This design was run with modified .lib files in place of the original ASAP7 PDK's. Gate delays, capacitances and power were changed (see the excerpt below), so these are not the results of the original ASAP7. The PDK's .lef, .gds and wire RC files are unchanged.

===== config.mk =====
export PLATFORM = asap7
export DESIGN_NAME = uart_tx_arbiter
export DESIGN_NICKNAME = d
export VERILOG_FILES = /design/src/rtl/uart_arb_pkg.sv /design/src/rtl/uart_tx_arbiter_rr_pick.sv /design/src/rtl/uart_tx_arbiter.sv
export SDC_FILE = /design/constraint.sdc
export NUM_CORES = 1
export LEC_CHECK = 0
export BUFFER_PORTS_ARGS = -buffer_cell BUFx2_ASAP7_75t_R
export CAP_MARGIN = 20
export CORE_ASPECT_RATIO = 1.4
export CORE_MARGIN = 1
export CORE_UTILIZATION = 40
export CORNER = WC
export DETAILED_ROUTE_END_ITERATION = 12
export PLACE_DENSITY_LB_ADDON = 0.12
export SLEW_MARGIN = 10
export SYNTH_ARGS = -nofsm -noshare
export SYNTH_HDL_FRONTEND = slang
export SYNTH_HIERARCHICAL = 1
export SYNTH_MINIMUM_KEEP_SIZE = 0
export SYNTH_SLANG_ARGS = --single-unit
export WC_NLDM_LIB_FILES = /design/modified/asap7sc7p5t_AO_RVT_SS_nldm_211120.lib /design/modified/asap7sc7p5t_INVBUF_RVT_SS_nldm_220122.lib /design/modified/asap7sc7p5t_OA_RVT_SS_nldm_211120.lib /design/modified/asap7sc7p5t_SIMPLE_RVT_SS_nldm_211120.lib /design/modified/asap7sc7p5t_SEQ_RVT_SS_nldm_220123.lib

===== constraint.sdc =====
# times in ps, capacitances in fF
create_clock -name clk -period 420 [get_ports clk]
set_input_delay 84 -clock clk [delete_from_list [all_inputs] [get_ports clk]]
set_output_delay 84 -clock clk [all_outputs]
set_load 1 [all_outputs]

===== src/rtl/uart_arb_pkg.sv =====
// Shared types and defaults for the UART transmit arbiter and its round-robin picker.
package uart_arb_pkg;

  localparam int unsigned DEF_NUM_REQ     = 32'd4;
  localparam int unsigned DEF_DATA_W      = 32'd8;
  localparam int unsigned DEF_TIMEOUT_CYC = 32'd1024;

  typedef logic [0:0] state_t;
  localparam state_t ST_IDLE = 1'b0;
  localparam state_t ST_SEND = 1'b1;

  // Index width for a count of n items; never narrower than one bit.
  function automatic int unsigned grant_w(input int unsigned n);
    return (n < 32'd2) ? 32'd1 : $clog2(n);
  endfunction

endpackage


===== src/rtl/uart_tx_arbiter_rr_pick.sv =====
// Combinational round-robin picker: first requester at or after ptr, wrapping cyclically.
module rr_pick
  import uart_arb_pkg::*;
#(
  parameter int unsigned NUM_REQ = DEF_NUM_REQ,
  parameter int unsigned IDX_W   = grant_w(NUM_REQ)
) (
  input  logic [NUM_REQ-1:0] req,
  input  logic [IDX_W-1:0]   ptr,
  output logic [NUM_REQ-1:0] onehot,
  output logic [IDX_W-1:0]   idx,
  output logic               any
);

  // Walk the requesters starting at ptr; the first hit wins and masks later ones.
  always_comb begin
    logic [IDX_W:0]   sum_s;
    logic [IDX_W-1:0] pos_s;
    logic             hit_s;
    onehot = {NUM_REQ{1'b0}};
    idx    = {IDX_W{1'b0}};
    any    = 1'b0;
    sum_s  = {(IDX_W+1){1'b0}};
    pos_s  = {IDX_W{1'b0}};
    hit_s  = 1'b0;
    for (int k = 0; k < NUM_REQ; k++) begin
      sum_s       = {1'b0, ptr} + (IDX_W+1)'(k);
      pos_s       = (sum_s >= NUM_REQ) ? IDX_W'(sum_s - NUM_REQ) : IDX_W'(sum_s);
      hit_s       = req[pos_s] & ~any;
      onehot[pos_s] = onehot[pos_s] | hit_s;
      idx         = hit_s ? pos_s : idx;
      any         = any | hit_s;
    end
  end

endmodule


===== src/rtl/uart_tx_arbiter.sv =====
// Packet-granular round-robin arbiter sharing one UART TX byte interface among NUM_REQ clients.
// Optional idle-stall grant release is enabled by defining UART_ARB_TIMEOUT_EN.
module uart_tx_arbiter
  import uart_arb_pkg::*;
#(
  parameter int unsigned NUM_REQ     = DEF_NUM_REQ,
  parameter int unsigned DATA_W      = DEF_DATA_W,
  parameter int unsigned TIMEOUT_CYC = DEF_TIMEOUT_CYC,
  localparam int unsigned GRANT_W    = grant_w(NUM_REQ)
) (
  input  logic                        clk,
  input  logic                        rst_n,
  input  logic [NUM_REQ-1:0]          req_valid,
  input  logic [NUM_REQ*DATA_W-1:0]   req_data,
  input  logic [NUM_REQ-1:0]          req_last,
  output logic [NUM_REQ-1:0]          req_ready,
  output logic                        tx_valid,
  output logic [DATA_W-1:0]           tx_data,
  input  logic                        tx_ready,
  output logic [GRANT_W-1:0]          grant_id,
  output logic                        busy,
  output logic                        timeout_evt
);

  state_t               state_r;
  logic [GRANT_W-1:0]   grant_r;
  logic [NUM_REQ-1:0]   grant_oh_r;
  logic [GRANT_W-1:0]   rr_ptr_r;
  logic                 busy_r;

  logic [NUM_REQ-1:0]   pick_oh_s;
  logic [GRANT_W-1:0]   pick_idx_s;
  logic                 pick_any_s;
  logic                 send_s;
  logic                 owner_valid_s;
  logic                 owner_last_s;
  logic                 handshake_s;
  logic                 timeout_hit_s;
  logic                 release_s;
  logic [GRANT_W-1:0]   next_ptr_s;
  logic [DATA_W-1:0]    tx_data_s;

  rr_pick #(
    .NUM_REQ (NUM_REQ),
    .IDX_W   (GRANT_W)
  ) u_rr_pick (
    .req    (req_valid),
    .ptr    (rr_ptr_r),
    .onehot (pick_oh_s),
    .idx    (pick_idx_s),
    .any    (pick_any_s)
  );

  assign send_s        = (state_r == ST_SEND);
  assign owner_valid_s = |(req_valid & grant_oh_r);
  assign owner_last_s  = |(req_last & grant_oh_r);
  assign handshake_s   = tx_valid & tx_ready;
  assign release_s     = (handshake_s & owner_last_s) | timeout_hit_s;
  assign next_ptr_s    = (grant_r == GRANT_W'(NUM_REQ - 1)) ? {GRANT_W{1'b0}} : grant_r + 1'b1;

  // Owner byte mux; all zero outside SEND so nothing leaks onto tx while idle or in reset.
  always_comb begin
    tx_data_s = {DATA_W{1'b0}};
    for (int i = 0; i < NUM_REQ; i++) begin
      tx_data_s = tx_data_s | (req_data[i*DATA_W +: DATA_W] & {DATA_W{grant_oh_r[i] & send_s}});
    end
  end

  assign tx_valid  = send_s & owner_valid_s;
  assign tx_data   = tx_data_s;
  assign req_ready = grant_oh_r & {NUM_REQ{send_s & tx_ready}};
  assign grant_id  = grant_r;
  assign busy      = busy_r;

  // Grant FSM: lock an owner from IDLE, hold it until its last byte (or a forced release).
  always_ff @(posedge clk or negedge rst_n) begin
    if (!rst_n) begin
      state_r    <= ST_IDLE;
      grant_r    <= {GRANT_W{1'b0}};
      grant_oh_r <= {{(NUM_REQ-1){1'b0}}, 1'b1};
      rr_ptr_r   <= {GRANT_W{1'b0}};
      busy_r     <= 1'b0;
    end else begin
      case (state_r)
        ST_IDLE: begin
          if (pick_any_s) begin
            grant_r    <= pick_idx_s;
            grant_oh_r <= pick_oh_s;
            busy_r     <= 1'b1;
            state_r    <= ST_SEND;
          end else begin
            busy_r     <= 1'b0;
          end
        end
        ST_SEND: begin
          if (release_s) begin
            rr_ptr_r <= next_ptr_s;
            busy_r   <= 1'b0;
            state_r  <= ST_IDLE;
          end else begin
            busy_r   <= 1'b1;
          end
        end
        default: begin
          busy_r  <= 1'b0;
          state_r <= ST_IDLE;
        end
      endcase
    end
  end

`ifdef UART_ARB_TIMEOUT_EN
  localparam int unsigned STALL_W = grant_w(TIMEOUT_CYC);

  logic [STALL_W-1:0] stall_cnt_r;
  logic               timeout_evt_r;

  // Only owner silence counts as a stall; tx_ready backpressure is the UART's business.
  assign timeout_hit_s = send_s & ~owner_valid_s & (stall_cnt_r == STALL_W'(TIMEOUT_CYC - 1));

  // Stall counter and the one-cycle release pulse.
  always_ff @(posedge clk or negedge rst_n) begin
    if (!rst_n) begin
      stall_cnt_r   <= {STALL_W{1'b0}};
      timeout_evt_r <= 1'b0;
    end else begin
      timeout_evt_r <= timeout_hit_s;
      if (!send_s || handshake_s || timeout_hit_s) begin
        stall_cnt_r <= {STALL_W{1'b0}};
      end else if (!owner_valid_s) begin
        stall_cnt_r <= stall_cnt_r + 1'b1;
      end else begin
        stall_cnt_r <= stall_cnt_r;
      end
    end
  end

  assign timeout_evt = timeout_evt_r;
`else
  assign timeout_hit_s = 1'b0;
  assign timeout_evt   = 1'b0;
`endif

endmodule


===== asap7_excerpts/config.mk =====
# Some lines of asap7/config.mk
# A value set with ?= is a default, which the design's own settings replace.
export DONT_USE_CELLS          = *x1p*_ASAP7* *xp*_ASAP7*
export DONT_USE_CELLS          += SDF* ICG*
export PLACE_DENSITY ?= 0.60
export MIN_ROUTING_LAYER       ?= M2
export MIN_CLK_ROUTING_LAYER   ?= M4
export MAX_ROUTING_LAYER       ?= M7

===== asap7_excerpts/tech.lef =====
# Some lines of asap7/lef/asap7_tech_1x_201209.lef
LAYER M1
  TYPE ROUTING ;
  DIRECTION VERTICAL ;
  PITCH 0.036 ;
  WIDTH 0.018 ;
END M1
LAYER M2
  TYPE ROUTING ;
  DIRECTION HORIZONTAL ;
  WIDTH 0.018 ;
  PITCH 0.045 0.036 ;
END M2
LAYER M3
  TYPE ROUTING ;
  DIRECTION VERTICAL ;
  PITCH 0.036 ;
  WIDTH 0.018 ;
END M3
LAYER M4
  TYPE ROUTING ;
  DIRECTION HORIZONTAL ;
  PITCH 0.048 ;
  WIDTH 0.024 ;
END M4
LAYER M5
  TYPE ROUTING ;
  DIRECTION VERTICAL ;
  PITCH 0.048 ;
  WIDTH 0.024 ;
END M5
LAYER M6
  TYPE ROUTING ;
  DIRECTION HORIZONTAL ;
  PITCH 0.064 ;
  WIDTH 0.032 ;
END M6
LAYER M7
  TYPE ROUTING ;
  DIRECTION VERTICAL ;
  PITCH 0.064 ;
  WIDTH 0.032 ;
  TYPE ROUTING ;
  DIRECTION VERTICAL ;
END M7
# Some lines of asap7/lef/asap7sc7p5t_28_R_1x_220121a.lef
SITE asap7sc7p5t
  CLASS CORE ;
  SIZE 0.054 BY 0.270 ;
END asap7sc7p5t

===== asap7_excerpts/setRC.tcl =====
# Some lines of asap7/setRC.tcl
# Resistance in kohm and capacitance in fF, per um of wire. Final timing uses extracted values instead.
set_layer_rc -layer M2 -resistance 4.62311E-02 -capacitance 1.84542E-01
set_layer_rc -layer M3 -resistance 3.63251E-02 -capacitance 1.53955E-01
set_layer_rc -layer M4 -resistance 2.03083E-02 -capacitance 1.89434E-01
set_layer_rc -layer M5 -resistance 1.93005E-02 -capacitance 1.71593E-01
set_layer_rc -layer M6 -resistance 1.18619E-02 -capacitance 1.76146E-01
set_layer_rc -layer M7 -resistance 1.25311E-02 -capacitance 1.47030E-01
set_wire_rc -signal -resistance 3.23151E-02 -capacitance 1.73323E-01
set_wire_rc -clock -resistance 5.13971E-02 -capacitance 1.44549E-01

===== asap7_excerpts/modified/cells.lib =====
/* modified .lib: these are not the original PDK's values */
/* Excerpt of the modified library that the flow read. It holds, for a selection of cell families,
   the type with the most instances after synthesis (run 1). Some cells of the worst setup path
   after synthesis (run 1) are included. Some of that path's arcs have their delay table, with only
   the index points near the path's slews and loads. Further tables are examples, with their first
   few index points only. Units and nominal conditions, the same in each file, are given once.
   Everything else is left out. */
/* /design/modified/asap7sc7p5t_AO_RVT_SS_nldm_211120.lib (modified) */
library (asap7sc7p5t_AO_RVT_SS_nldm_211120) {
  delay_model : table_lookup;
  capacitive_load_unit (1,ff);
  leakage_power_unit : "1pW";
  time_unit : "1ps";
  voltage_unit : "1V";
  input_threshold_pct_fall : 50;
  input_threshold_pct_rise : 50;
  nom_voltage : 0.63;
  output_threshold_pct_fall : 50;
  output_threshold_pct_rise : 50;
  slew_lower_threshold_pct_fall : 10;
  slew_lower_threshold_pct_rise : 10;
  slew_upper_threshold_pct_fall : 90;
  slew_upper_threshold_pct_rise : 90;
  lu_table_template (delay_template_7x7_x1) {
    variable_1 : input_net_transition;
    variable_2 : total_output_net_capacitance;
  }
  power_lut_template (power_template_7x7_x1) {
    variable_1 : input_transition_time;
    variable_2 : total_output_net_capacitance;
  }
  cell (AO21x1_ASAP7_75t_R) {
    area : 0.08748;
    leakage_power () {
      value : 1116.9;
    }
    pin (Y) {
      direction : output;
      function : "(A1 * A2) + (B)";
      timing () {
        related_pin : "A1";
        timing_sense : positive_unate;
        timing_type : combinational;
        cell_rise (delay_template_7x7_x1) {
          index_1 ("5, 10");
          index_2 ("0.72, 1.44");
          values ( \
            "17.1713, 20.8252", \
            "18.05, 21.7061" \
          );
        }
      }
      internal_power () {
        related_pin : "B";
        when : "(!A1 * !A2)";
        rise_power (power_template_7x7_x1) {
          index_1 ("5, 10, 20");
          index_2 ("0.72, 1.44");
          values ( \
            "0.0924755, 0.0955091", \
            "0.0897968, 0.0929478", \
            "0.0848717, 0.0876597" \
          );
        }
      }
    }
    pin (A1) {
      direction : input;
      capacitance : 0.648278;
    }
    pin (A2) {
      direction : input;
      capacitance : 0.665598;
    }
    pin (B) {
      direction : input;
      capacitance : 0.666718;
    }
  }
}
/* /design/modified/asap7sc7p5t_INVBUF_RVT_SS_nldm_220122.lib (modified) */
library (asap7sc7p5t_INVBUF_RVT_SS_nldm_211120) {
  lu_table_template (delay_template_7x7_x1) {
    variable_1 : input_net_transition;
    variable_2 : total_output_net_capacitance;
  }
  cell (BUFx2_ASAP7_75t_R) {
    area : 0.0729;
    leakage_power () {
      value : 1093.82;
    }
    pin (Y) {
      direction : output;
      function : "A";
      timing () {
        related_pin : "A";
        timing_sense : positive_unate;
        timing_type : combinational;
        cell_fall (delay_template_7x7_x1) {
          index_1 ("5, 10");
          index_2 ("2.88, 5.76, 11.52, 23.04");
          values ( \
            "23.6062, 29.3729, 39.93, 60.441", \
            "24.8013, 30.5762, 41.144, 61.654" \
          );
        }
      }
    }
    pin (A) {
      direction : input;
      capacitance : 0.592605;
    }
  }
  cell (INVx1_ASAP7_75t_R) {
    area : 0.04374;
    leakage_power () {
      value : 388.937;
    }
    pin (Y) {
      direction : output;
      function : "!A";
      timing () {
        related_pin : "A";
        timing_sense : negative_unate;
        timing_type : combinational;
        cell_rise (delay_template_7x7_x1) {
          index_1 ("5, 10");
          index_2 ("0.72, 1.44, 2.88");
          values ( \
            "11.4264, 16.8168, 27.4605", \
            "13.4613, 18.8889, 29.5448" \
          );
        }
      }
    }
    pin (A) {
      direction : input;
      capacitance : 0.677156;
    }
  }
}
/* /design/modified/asap7sc7p5t_OA_RVT_SS_nldm_211120.lib (modified) */
library (asap7sc7p5t_OA_RVT_SS_nldm_211120) {
  lu_table_template (delay_template_7x7_x1) {
    variable_1 : input_net_transition;
    variable_2 : total_output_net_capacitance;
  }
  cell (OA21x2_ASAP7_75t_R) {
    area : 0.10206;
    leakage_power () {
      value : 998.272;
    }
    pin (Y) {
      direction : output;
      function : "(A1 * B) + (A2 * B)";
      timing () {
        related_pin : "A2";
        timing_sense : positive_unate;
        timing_type : combinational;
        cell_rise (delay_template_7x7_x1) {
          index_1 ("80, 160");
          index_2 ("1.44, 2.88");
          values ( \
            "60.1075, 67.0373", \
            "76.2037, 83.2332" \
          );
        }
      }
    }
    pin (A1) {
      direction : input;
      capacitance : 0.672037;
    }
    pin (A2) {
      direction : input;
      capacitance : 0.71123;
    }
    pin (B) {
      direction : input;
      capacitance : 0.696406;
    }
  }
}
/* /design/modified/asap7sc7p5t_SIMPLE_RVT_SS_nldm_211120.lib (modified) */
library (asap7sc7p5t_SIMPLE_RVT_SS_nldm_211120) {
  lu_table_template (delay_template_7x7_x1) {
    variable_1 : input_net_transition;
    variable_2 : total_output_net_capacitance;
  }
  power_lut_template (power_template_7x7_x1) {
    variable_1 : input_transition_time;
    variable_2 : total_output_net_capacitance;
  }
  cell (AND2x2_ASAP7_75t_R) {
    area : 0.08748;
    leakage_power () {
      value : 1309.91;
    }
    pin (Y) {
      direction : output;
      function : "(A * B)";
      timing () {
        related_pin : "A";
        timing_sense : positive_unate;
        timing_type : combinational;
        cell_rise (delay_template_7x7_x1) {
          index_1 ("5, 10, 20");
          index_2 ("1.44, 2.88, 5.76");
          values ( \
            "20.6821, 24.8291, 32.1331", \
            "21.7243, 25.8692, 33.1784", \
            "23.6389, 27.771, 35.0779" \
          );
        }
      }
    }
    pin (A) {
      direction : input;
      capacitance : 0.545945;
    }
    pin (B) {
      direction : input;
      capacitance : 0.598273;
    }
  }
  cell (NAND2x1_ASAP7_75t_R) {
    area : 0.08748;
    leakage_power () {
      value : 458.955;
    }
    pin (Y) {
      direction : output;
      function : "(!A) + (!B)";
      timing () {
        related_pin : "B";
        timing_sense : negative_unate;
        timing_type : combinational;
        cell_rise (delay_template_7x7_x1) {
          index_1 ("40, 80");
          index_2 ("1.44, 2.88, 5.76, 11.52");
          values ( \
            "37.0285, 49.4203, 72.8637, 119.206", \
            "49.5334, 66.3081, 91.7082, 138.019" \
          );
        }
      }
      internal_power () {
        related_pin : "B";
        rise_power (power_template_7x7_x1) {
          index_1 ("5, 10, 20");
          index_2 ("0.72, 1.44, 2.88");
          values ( \
            "0.247734, 0.255483, 0.26112", \
            "0.23756, 0.247262, 0.253982", \
            "0.229659, 0.234893, 0.24469" \
          );
        }
      }
    }
    pin (A) {
      direction : input;
      capacitance : 0.91565;
    }
    pin (B) {
      direction : input;
      capacitance : 0.9152;
    }
  }
  cell (NOR2x1_ASAP7_75t_R) {
    area : 0.08748;
    leakage_power () {
      value : 1095.55;
    }
    pin (Y) {
      direction : output;
      function : "(!A * !B)";
      timing () {
        related_pin : "A";
        timing_sense : negative_unate;
        timing_type : combinational;
        cell_rise (delay_template_7x7_x1) {
          index_1 ("5, 10");
          index_2 ("0.72, 1.44");
          values ( \
            "15.897, 21.1981", \
            "17.7576, 23.098" \
          );
        }
      }
    }
    pin (A) {
      direction : input;
      capacitance : 1.15645;
    }
    pin (B) {
      direction : input;
      capacitance : 1.17545;
    }
  }
  cell (OR4x1_ASAP7_75t_R) {
    area : 0.10206;
    leakage_power () {
      value : 423.51;
    }
    pin (Y) {
      direction : output;
      function : "(A) + (B) + (C) + (D)";
      timing () {
        related_pin : "D";
        timing_sense : positive_unate;
        timing_type : combinational;
        cell_fall (delay_template_7x7_x1) {
          index_1 ("10, 20, 40");
          index_2 ("1.44, 2.88, 5.76");
          values ( \
            "53.3024, 61.6839, 75.5645", \
            "54.799, 63.1779, 77.0556", \
            "57.4502, 65.8226, 79.6998" \
          );
        }
      }
    }
    pin (A) {
      direction : input;
      capacitance : 0.736804;
    }
    pin (B) {
      direction : input;
      capacitance : 0.67814;
    }
    pin (C) {
      direction : input;
      capacitance : 0.672784;
    }
    pin (D) {
      direction : input;
      capacitance : 0.698178;
    }
  }
  cell (TIEHIx1_ASAP7_75t_R) {
    area : 0.04374;
    leakage_power () {
      value : 0.56426;
    }
    pin (H) {
      direction : output;
      function : "1";
    }
  }
  cell (XOR2x2_ASAP7_75t_R) {
    area : 0.16038;
    leakage_power () {
      value : 1448.27;
    }
    pin (Y) {
      direction : output;
      function : "(A * !B) + (!A * B)";
      timing () {
        related_pin : "A";
        timing_sense : positive_unate;
        timing_type : combinational;
        when : "!B";
        cell_rise (delay_template_7x7_x1) {
          index_1 ("5, 10");
          index_2 ("1.44, 2.88, 5.76");
          values ( \
            "23.3256, 27.6369, 35.0654", \
            "24.3541, 28.6562, 36.0794" \
          );
        }
      }
    }
    pin (A) {
      direction : input;
      capacitance : 0.779475;
    }
    pin (B) {
      direction : input;
      capacitance : 0.829064;
    }
  }
}
/* /design/modified/asap7sc7p5t_SEQ_RVT_SS_nldm_220123.lib (modified) */
library (asap7sc7p5t_SEQ_RVT_SS_nldm_220123) {
  lu_table_template (delay_template_7x7) {
    variable_1 : input_net_transition;
    variable_2 : total_output_net_capacitance;
  }
  power_lut_template (passive_power_template_7x1) {
    variable_1 : input_transition_time;
  }
  cell (DFFASRHQNx1_ASAP7_75t_R) {
    area : 0.37908;
    leakage_power () {
      value : 1641.8;
    }
    pin (QN) {
      direction : output;
      function : "IQN";
      timing () {
        related_pin : "CLK";
        timing_sense : non_unate;
        timing_type : rising_edge;
        cell_rise (delay_template_7x7) {
          index_1 ("5, 10");
          index_2 ("0.72, 1.44");
          values ( \
            "53.5419, 59.3147", \
            "54.8497, 60.633" \
          );
        }
      }
    }
    pin (CLK) {
      direction : input;
      capacitance : 0.542477;
      internal_power () {
        when : "(!D * !RESETN * !SETN * !QN)";
        rise_power (passive_power_template_7x1) {
          index_1 ("5, 10, 20");
          values ( \
            "0.309911, 0.307616, 0.303981" \
          );
        }
      }
    }
    pin (D) {
      direction : input;
      capacitance : 0.659764;
    }
    pin (RESETN) {
      direction : input;
      capacitance : 0.880031;
    }
    pin (SETN) {
      direction : input;
      capacitance : 1.28301;
    }
    ff (IQN,IQNN) {
      clear : "!SETN";
      clocked_on : "CLK";
      next_state : "!D";
      preset : "!RESETN";
    }
  }
}

Results with the modified .lib:
Use of the excerpt's cells after synthesis (run 1)
- instances and area (library cell ; number ; area of all instances (µm²)):
    AO21x1 ; 13 ; 1.137
    DFFASRHQNx1 ; 9 ; 3.412
    NAND2x1 ; 7 ; 0.612
    AND2x2 ; 6 ; 0.525
    OA21x2 ; 5 ; 0.510
    INVx1 ; 5 ; 0.219
    NOR2x1 ; 4 ; 0.350
    BUFx2 ; 3 ; 0.219
    XOR2x2 ; 1 ; 0.160
    OR4x1 ; 1 ; 0.102
    TIEHIx1 ; 1 ; 0.044
    types not in the excerpt (22) ; 51 ; 6.284
    all cells ; 106 ; 13.574

Worst setup path after synthesis (run 1), arc by arc
OpenSTA, ideal clock, no wires.
- kind: input-to-reg
- arrival at the input port: 84.0 ps
- arc by arc (library cell ; timing arc ; edges ; input transition (ps) ; load capacitance (fF) ; arc delay (ps) ; arrival at the output (ps)):
    BUFx2 ; A to Y ; fall to fall ; 0.0 ; 7.01 ; 30.5 ; 114.5
    OR4x1 ; D to Y ; fall to fall ; 30.3 ; 4.69 ; 73.2 ; 187.7
    NAND2x1 ; B to Y ; fall to rise ; 50.9 ; 4.95 ; 71.3 ; 259.0
    OA21x2 ; A2 to Y ; rise to rise ; 105.6 ; 0.66 ; 61.5 ; 320.5
- arrival time: 320.5 ps
- required time: 394.3 ps
- setup slack: 73.9 ps

Results with the modified .lib:
==> flow_metrics.tcl, run 1 <==
set metrics [dict create \
    slew_viol_final 0 \
    fin_worst_skew_ps 3.35 \
    cts_tree "built" \
    syn-cell-area_um2 13.6 \
    start_kind "flip-flop" \
    cts_setup_buffers 0 \
    p_sw_share_pct 31.9 \
    hold_class "primary input to async pin" \
    yosysSeqAreaShare_pct 25.1 \
    portBuffers 58 \
    hold_viol_final 0 \
    io_pins 60 \
    die_h_um 8.89 \
    yosys.area.top_type_share_pct 25.1 \
    synth.distinct_cells 33 \
    drt_iter0_markers 38 \
    power_density_mw_per_mm2 2890 \
    outcome "completed" \
    clock_latency_ps 44 \
    track_usage_pct 7.18 \
    nFillCells 196 \
    clkTransAtPathRegs_ps 26 \
    gp_congestion 0.491 \
    pwr-share-clk_pct 28.4 \
    rsz0062_at_grt "false" \
    wl_m4_um 31 \
    yosys_register_bits 9 \
    min_period_over_period_pct 95.7 \
    setup_violations 0 \
    syn_inst 106 \
    relSlewSlack_pct 55.4 \
    pwr-share-comb_pct 32.3 \
    first_pass_iters 3 \
    worst_slew_pin_slew_ps 143 \
    final_cell_mix "BUFx2, AO21x1, DFFASRHQNx1, TIEHIx1" \
    intPower_mw 0.0380 \
    synth.largest_area_cell "DFFASRHQNx1" \
    start_util_pct 41.4 \
    cts_buffer_depth 2 \
    ir_drop_mv 0.991 \
    row_count 25 \
    numCtsBuffers 3 \
    grt_overflow 0 \
    nNetsFinal 219 \
    grt_max_degree 12 \
    layout_min_cycle_time_ps 402 \
    post_cts_resized 0 \
    yosysWarnings 33 \
    grt_pass1_wl_um 563 \
    end_kind "output pin" \
    switchingPower_mw 0.0179 \
    die_x_um 6.92 \
    seqPwrFrac_pct 39.3 \
    crit_fanout 7 \
    path_class "flip-flop to output pin" \
    max_cap_violations 0 \
    leakage_nw 144 \
    fmax_mhz 2490 \
    core_area_um2 32.8 \
    ant_nets 0 \
    critPathArrivalTime_ps 318 \
    drc 0 \
    grt_pass1_vias 1297 \
    antennaDiodeCount 0 \
    drive_gt1_share_pct 53.1 \
    setup_slack_ps 18.3 \
    cts-htree-levels 1 \
    ctsRootBufferMaster "BUFx2" \
    die_area_um2 61.6 \
    holdBufCountCts 0 \
    vias 1333 \
    area_growth_pct 42.5 \
    startpoint "send_s" \
    mostFrequentLayoutCell "BUFx2" \
    dr_wl_m3_um 190 \
    fin_setup_tns_ps 0 \
    syn_area_per_cell_um2 0.128 \
    wirelength_m2_um 132 \
    synth_area_leaders "DFFASRHQNx1, AO221x1, AO21x1, AO32x1, AOI22x1" \
    drt_wl_total_um 376 \
    wl_per_cell_um 1.67 \
    detailedPlace.worstSlack_ps 56.3 \
    rr_startpoint "rr_ptr_r[1]" \
    viasPerCell 5.92 \
    dpl.hpwl_um 320 \
    clkSinkCount 9 \
    crit_required_ps 336 \
]
-- sequential cells by signal (all words and copies together), names as in the netlist --
signal      count
grant_oh_r      4
grant_id        2
rr_ptr_r        2
send_s          1
-- worst max-delay path: stages, from the launching register on --
cell         delay (ps)
DFFASRHQNx1         100
NOR2x1               72
AO32x1               46
AO221x1              33
BUFx2                22
-- final timing paths --
kind | slack, ps | depth (start not counted) | to
setup / recovery | 18 | 4 | tx_data[4]
hold / removal | 44 | 1 | rr_ptr_r[1]
setup reg to reg | 66 | 7 | grant_oh_r[3]
hold reg to reg | 98 | 2 | rr_ptr_r[1]
max in group asynchronous | 346 | 1 | grant_oh_r[0]
min in group clk | 98 | 2 | rr_ptr_r[1]
-- power groups by stage --
stage	clock [mW]	sequential, mW	combinational, mW
after global placement	0	0.0225	0.0179
after global routing	0.0168	0.0220	0.0188
after floorplan	0	0.0224	0.00999
final	0.0159	0.0220	0.0181
after detailed placement	0	0.0225	0.0181
after CTS	0.0160	0.0220	0.0181
-- cell type report --
| type | instances | area [um^2] | area share [%] |
|---|---|---|---|
| flip-flops and latches | 9 | 3.41 | 17.6 |
| inverters | 13 | 0.860 | 4.45 |
| well taps | 50 | 1.46 | 7.54 |
| clock inverters | 1 | 0.0729 | 0.377 |
| multi-input cells | 76 | 8.30 | 42.9 |
| repair buffers | 63 | 4.59 | 23.7 |
| clock buffers | 3 | 0.219 | 1.13 |
| tie cells | 10 | 0.437 | 2.26 |
-- cell families after synthesis --
family                    count (synthesis)  share of synthesized area, %
buffers and inverters                    19                          13.1
AOI/OAI and AO/OA                        48                          41.6
xor gates and xnor gates                  1                          1.18
and+or+nand+nor                          27                          18.4
DFF                                       9                          25.1
other                                     2                         0.644
-- per-stage QoR --
stage,utilization (%),power (mW),cells,cell area [um^2],hold WS [ps]
after floorplan,-,0.0324,114,13.9,53.6
after global placement,58.1,0.0404,221,19.1,91.6
after detailed placement,58.1,0.0406,221,19.1,92.4
after CTS,59.0,0.0562,225,19.3,43.7
after global routing,59.0,0.0577,225,19.3,42.3
final,59.0,0.0560,225,19.3,43.5
-- cells in the mapped netlist, drive strengths merged --
master	instances
AO21	13
INV	13
AO221	9
DFFASRHQN	9
AO32	8
NAND2	8
AND2	6
AND3	6
BUF	6
AOI22	5
NOR2	5
OA21	5
AOI21	2
OA211	2
AO22	1
OA22	1
OAI21	1
OAI22	1
OR3	1
OR4	1
TIEHI	1
TIELO	1
XOR2	1
-- per-layer routing --
layer | global-route usage [%] | part of all wire (%) | up-vias
M1 | - | - | 525
M3 | 16.5 | 51 | 98
M4 | 1.66 | 8.2 | 25
M7 | 0 | 0 | -
M2 | 13.4 | 35 | 685
M5 | 2.83 | 5.6 | 0
M6 | 0 | 0 | 0
(Power assumes the default switching activity.)
==> inputs of run 2 (changes only) <==
--- a/config.mk
+++ b/config.mk
@@ -9,10 +9,11 @@
 export CAP_MARGIN = 20
 export CORE_ASPECT_RATIO = 1.4
 export CORE_MARGIN = 1
-export CORE_UTILIZATION = 40
+export CORE_UTILIZATION = 25
 export CORNER = WC
 export DETAILED_ROUTE_END_ITERATION = 12
 export PLACE_DENSITY_LB_ADDON = 0.12
+export SKIP_LAST_GASP = 1
 export SLEW_MARGIN = 10
 export SYNTH_ARGS = -nofsm -noshare
 export SYNTH_HDL_FRONTEND = slang
Results with the modified .lib:
==> run 2 against run 1 <==
Non-clock buffer count unchanged; register-to-register slack lost 3 ps; sequential share of layout area decreased by 0.36 points; utilization is 21 points lower; critical path type unchanged; highest routed layer unchanged.
==> flow_metrics.tcl, run 2 (synthesis results as in run 1) <==
set metrics [dict create \
    reg2reg_to "rr_ptr_r[0]" \
    pwr-share-clk_pct 27.3 \
    drive_gt1_share_pct 53.7 \
    startpoint "send_s" \
    rr_startpoint "send_s" \
    top_register "grant_oh_r" \
    grt_max_degree 12 \
    outcome "completed" \
    grt_pass1_wl_um 629 \
    antennaDiodeCount 0 \
    cts-htree-levels 1 \
    p_sw_share_pct 30.0 \
    critPathArrivalTime_ps 322 \
    rrSetupSlack_ps 63 \
    cts_tree "built" \
    crit_path_end "tx_data[3]" \
    crit_fanout 9 \
    vias 1334 \
    regArea_um2 3.41 \
    wl_per_cell_um 1.65 \
    row_count 31 \
    worst_slew_pin_slew_ps 121 \
    slowest_delay_ps 111 \
    first_pass_iters 4 \
    clkTransAtPathRegs_ps 22 \
    switchingPower_mw 0.0166 \
    min_period_over_period_pct 96.6 \
    io_pins 60 \
    slew_viol_final 0 \
    ctsRootBufferMaster "BUFx2" \
    start_util_pct 26.3 \
    path_class "flip-flop to output pin" \
    leakage_nw 145 \
    placedCellCount 233 \
    hold_slack_ps 45.9 \
    die_area_um2 88.2 \
    clock_latency_ps 42 \
    fin_setup_tns_ps 0 \
    setup_violations 0 \
    die_h_um 10.7 \
    end_kind "output pin" \
    mostFrequentLayoutCell "BUFx2" \
    nNetsFinal 219 \
    postLayoutCoreUtil_pct 38.3 \
    grt_pass1_vias 1356 \
    largest_reg_flops 4 \
    start_kind "flip-flop" \
    final_cell_mix "BUFx2, AO21x1, DFFASRHQNx1, TIEHIx1" \
    crit_required_ps 336 \
    intPower_mw 0.0384 \
    hold_class "primary input to async pin" \
    ant_nets 0 \
    layout_min_cycle_time_ps 406 \
    holdBufCountCts 0 \
    area_growth_pct 45.5 \
    drt_iter0_markers 37 \
    power_density_mw_per_mm2 2790 \
    fmax_mhz 2460 \
    numCtsBuffers 3 \
    rr_worst_depth 5 \
    crit_slowest_cell "DFFASRHQNx1" \
    track_usage_pct 5.63 \
    fin_worst_skew_ps 2.89 \
    grt_overflow 0 \
    cts_setup_buffers 0 \
    max_cap_violations 0 \
    rsz0062_at_grt "false" \
    ir_drop_mv 0.777 \
    die_x_um 8.23 \
    pwr-share-comb_pct 32.7 \
    multiInputGateArea_um2 8.35 \
    core_area_um2 51.5 \
    clkSinkCount 9 \
    fin_cells 237 \
    gp_congestion 0.528 \
    dpl.hpwl_um 339 \
    drc 0 \
    viasPerCell 5.63 \
    relSlewSlack_pct 62.1 \
    crit_chain "NOR2x2 > AO32x1 > AO221x1 > BUFx2" \
    hold_viol_final 0 \
    seqPwrFrac_pct 40.0 \
    portBuffers 58 \
    nFillCells 282 \
    cts_buffer_depth 2 \
    drt_wl_total_um 391 \
]
[run 2: what timing repair did]
| action | 4_1_cts | 5_1_grt |
|---|---|---|
| resized for setup | 0 | 1 |
| endpoints found under the setup margin | 0 | 4 |
| endpoints found under the hold margin | 0 | 0 |
[run 2: cell type report]
cell class                      instances  share of cell area (%)
Clock buffer                            4                    1.48
Inverter                               13                    4.35
Multi-Input combinational cell         76                    42.3
Sequential cell                         9                    17.3
Tap cell                               62                    9.15
Tie cell                               10                    2.21
Timing Repair Buffer                   63                    23.2
[run 2: critical path: cells and delay by family (launching register included)]
| kind | cells | cell delay [ps] |
|---|---|---|
| AOI/OAI and AO/OA | 2 | 76 |
| buffers and inverters | 1 | 22 |
| DFF | 1 | 111 |
| and+or+nand+nor | 1 | 69 |
[run 2: through the flow]
step / setup WS, ps / area, um^2 / total power, mW
floorplan: 73.9 / 13.9 / 0.0324
global placement: 60.0 / 19.4 / 0.0405
detailed placement: 53.1 / 19.4 / 0.0406
CTS: 4.82 / 19.7 / 0.0555
global route: 1.47 / 19.8 / 0.0571
finish: 14.1 / 19.8 / 0.0551
[run 2: worst min path at each step]
stage                      from       endpoint  cells past startpoint
after floorplan           rst_n  grant_oh_r[0]                      0
after global placement    rst_n    grant_id[0]                      1
after detailed placement  rst_n    grant_id[0]                      1
after CTS                 rst_n    grant_id[0]                      1
after global routing      rst_n    grant_id[0]                      1
final                     rst_n    grant_id[0]                      1
[run 2: layer usage]
layer / up-vias / global-route usage [%] / routed length [um]
M4: 29 / 1.19 / 35
M7: - / 0 / 0
M1: 525 / - / -
M3: 90 / 12.4 / 197
M2: 690 / 10.4 / 130
M5: 0 / 3.32 / 28
M6: 0 / 0 / 0
[run 2: power groups by stage]
stage | sequential [mW] | combinational [mW] | clock, mW
finish | 0.0221 | 0.0180 | 0.0150
global route | 0.0221 | 0.0189 | 0.0161
CTS | 0.0220 | 0.0181 | 0.0153
detailed placement | 0.0225 | 0.0181 | 0
global placement | 0.0225 | 0.0180 | 0
floorplan | 0.0224 | 0.00999 | 0
==> inputs of run 3 (changes only) <==
--- a/config.mk
+++ b/config.mk
@@ -13,6 +13,7 @@
 export CORNER = WC
 export DETAILED_ROUTE_END_ITERATION = 12
 export PLACE_DENSITY_LB_ADDON = 0.12
+export RECOVER_POWER = 50
 export SKIP_LAST_GASP = 1
 export SLEW_MARGIN = 10
 export SYNTH_ARGS = -nofsm -noshare
Results with the modified .lib:
==> run 3 against run 2 <==
Worst hold slack unchanged; largest power group unchanged; power barely moved; global-route usage stayed put; sequential power is essentially flat; cell count unchanged; largest cell class unchanged; first-iteration DRC count is the same; worst setup slack unchanged.
==> flow_metrics.tcl, run 3 (synthesis results as in run 1) <==
set metrics [dict create \
    outcome "completed" \
    nNetsFinal 219 \
    power_density_mw_per_mm2 2790 \
    path_class "flip-flop to output pin" \
    reg2reg_to "rr_ptr_r[0]" \
    wl_per_cell_um 1.65 \
    ctsRootBufferMaster "BUFx2" \
    fin_worst_skew_ps 2.89 \
    drive_gt1_share_pct 53.1 \
    top_register "grant_oh_r" \
    die_area_um2 88.2 \
    rrSetupSlack_ps 63 \
    cts_buffer_depth 2 \
    die_x_um 8.23 \
    nFillCells 283 \
    startpoint "send_s" \
    cts_tree "built" \
    clkSinkCount 9 \
    area_growth_pct 45.3 \
    clkTransAtPathRegs_ps 22 \
    fin_setup_tns_ps 0 \
    hold_class "primary input to async pin" \
    leakage_nw 144 \
    multiInputGateArea_um2 8.35 \
    cts_setup_buffers 0 \
    drc 0 \
    slew_viol_final 0 \
    grt_pass1_vias 1356 \
    grt_overflow 0 \
    crit_fanout 9 \
    grt_pass1_wl_um 629 \
    io_pins 60 \
    start_util_pct 26.3 \
    rsz0062_at_grt "false" \
    viasPerCell 5.63 \
    hold_viol_final 0 \
    rr_worst_depth 5 \
    final_cell_mix "BUFx2, AO21x1, DFFASRHQNx1, TIEHIx1" \
    crit_chain "NOR2x2 > AO32x1 > AO221x1 > BUFx2" \
    ir_drop_mv 0.777 \
    regArea_um2 3.41 \
    crit_path_end "tx_data[3]" \
    largest_reg_flops 4 \
    gp_congestion 0.528 \
    relSlewSlack_pct 62.1 \
    layout_min_cycle_time_ps 406 \
    dpl_cell_area_um2 19.4 \
    drt_iter0_markers 37 \
    rr_startpoint "send_s" \
    antennaDiodeCount 0 \
    drt_wl_total_um 391 \
    first_pass_iters 4 \
    critPathArrivalTime_ps 322 \
    slowest_delay_ps 111 \
    core_area_um2 51.5 \
    numCtsBuffers 3 \
    min_period_over_period_pct 96.6 \
    track_usage_pct 5.63 \
    start_kind "flip-flop" \
    vias 1334 \
    dpl.hpwl_um 339 \
    end_kind "output pin" \
    max_cap_violations 0 \
    fmax_mhz 2460 \
    clock_latency_ps 42 \
    worst_slew_pin_slew_ps 121 \
    ant_nets 0 \
    mostFrequentLayoutCell "BUFx2" \
    grt_max_degree 12 \
    setup_violations 0 \
    crit_slowest_cell "DFFASRHQNx1" \
    portBuffers 58 \
    cts-htree-levels 1 \
    die_h_um 10.7 \
    crit_required_ps 336 \
    row_count 31 \
    final_cell_area_um2 19.7 \
]
run 3: cell types whose count changed in the layout (fill, tap and decap cells not counted):
cell / change
INVx3: -1
INVx1: +1
run 3: final cells by class:
type | instances | area share (%)
tie cells | 10 | 2.22
well taps | 62 | 9.16
clock buffers | 4 | 1.48
multi-input cells | 76 | 42.4
inverters | 13 | 4.21
repair buffers | 63 | 23.3
flip-flops and latches | 9 | 17.3
run 3: through the flow:
| stage | utilization, % | hold WS [ps] | worst slack (ps) | total power [mW] | cells |
|---|---|---|---|---|---|
| CTS | 38.2 | 46.1 | 4.82 | 0.0555 | 237 |
| detailed placement | 37.7 | 92.7 | 53.1 | 0.0406 | 233 |
| floorplan | - | 53.6 | 73.9 | 0.0324 | 114 |
| global placement | 37.7 | 92.3 | 60.0 | 0.0405 | 233 |
| global route | 38.3 | 45.1 | 1.47 | 0.0570 | 237 |
| finish | 38.3 | 45.9 | 14.1 | 0.0551 | 237 |
run 3: timing repair:
item / CTS / global route
setup endpoints to repair: 0 / 4
hold buffers: 0 / 0
resized for setup: 0 / 1
run 3: metal layers:
| layer | wire length, um | GRT usage [%] | up-vias | share of wire (%) |
|---|---|---|---|---|
| M2 | 130 | 10.4 | 690 | 33 |
| M3 | 197 | 12.4 | 90 | 50 |
| M5 | 28 | 3.32 | 0 | 7.2 |
| M7 | 0 | 0 | - | 0 |
| M6 | 0 | 0 | 0 | 0 |
| M1 | - | - | 525 | - |
| M4 | 35 | 1.19 | 29 | 9.0 |
run 3: how the worst min path moves through the flow:
stage	slack (ps)	startpoint	depth (start not counted)	to
2_1_floorplan	54	rst_n	0	grant_oh_r[0]
3_3_place_gp	92	rst_n	1	grant_id[0]
3_5_place_dp	93	rst_n	1	grant_id[0]
4_1_cts	46	rst_n	1	grant_id[0]
5_1_grt	45	rst_n	1	grant_id[0]
6_report	46	rst_n	1	grant_id[0]
run 3: report_power, final:
group          internal (mW)  switching, mW
Clock                0.00739        0.00765
Sequential            0.0214       0.000642
Combinational        0.00964        0.00823
Total                 0.0384         0.0165
run 3: critical path: cells and delay by family (launching register included):
family	cells	cell delay, ps
buf+inv	1	22
flops	1	111
compound gates	2	76
simple gates	1	69
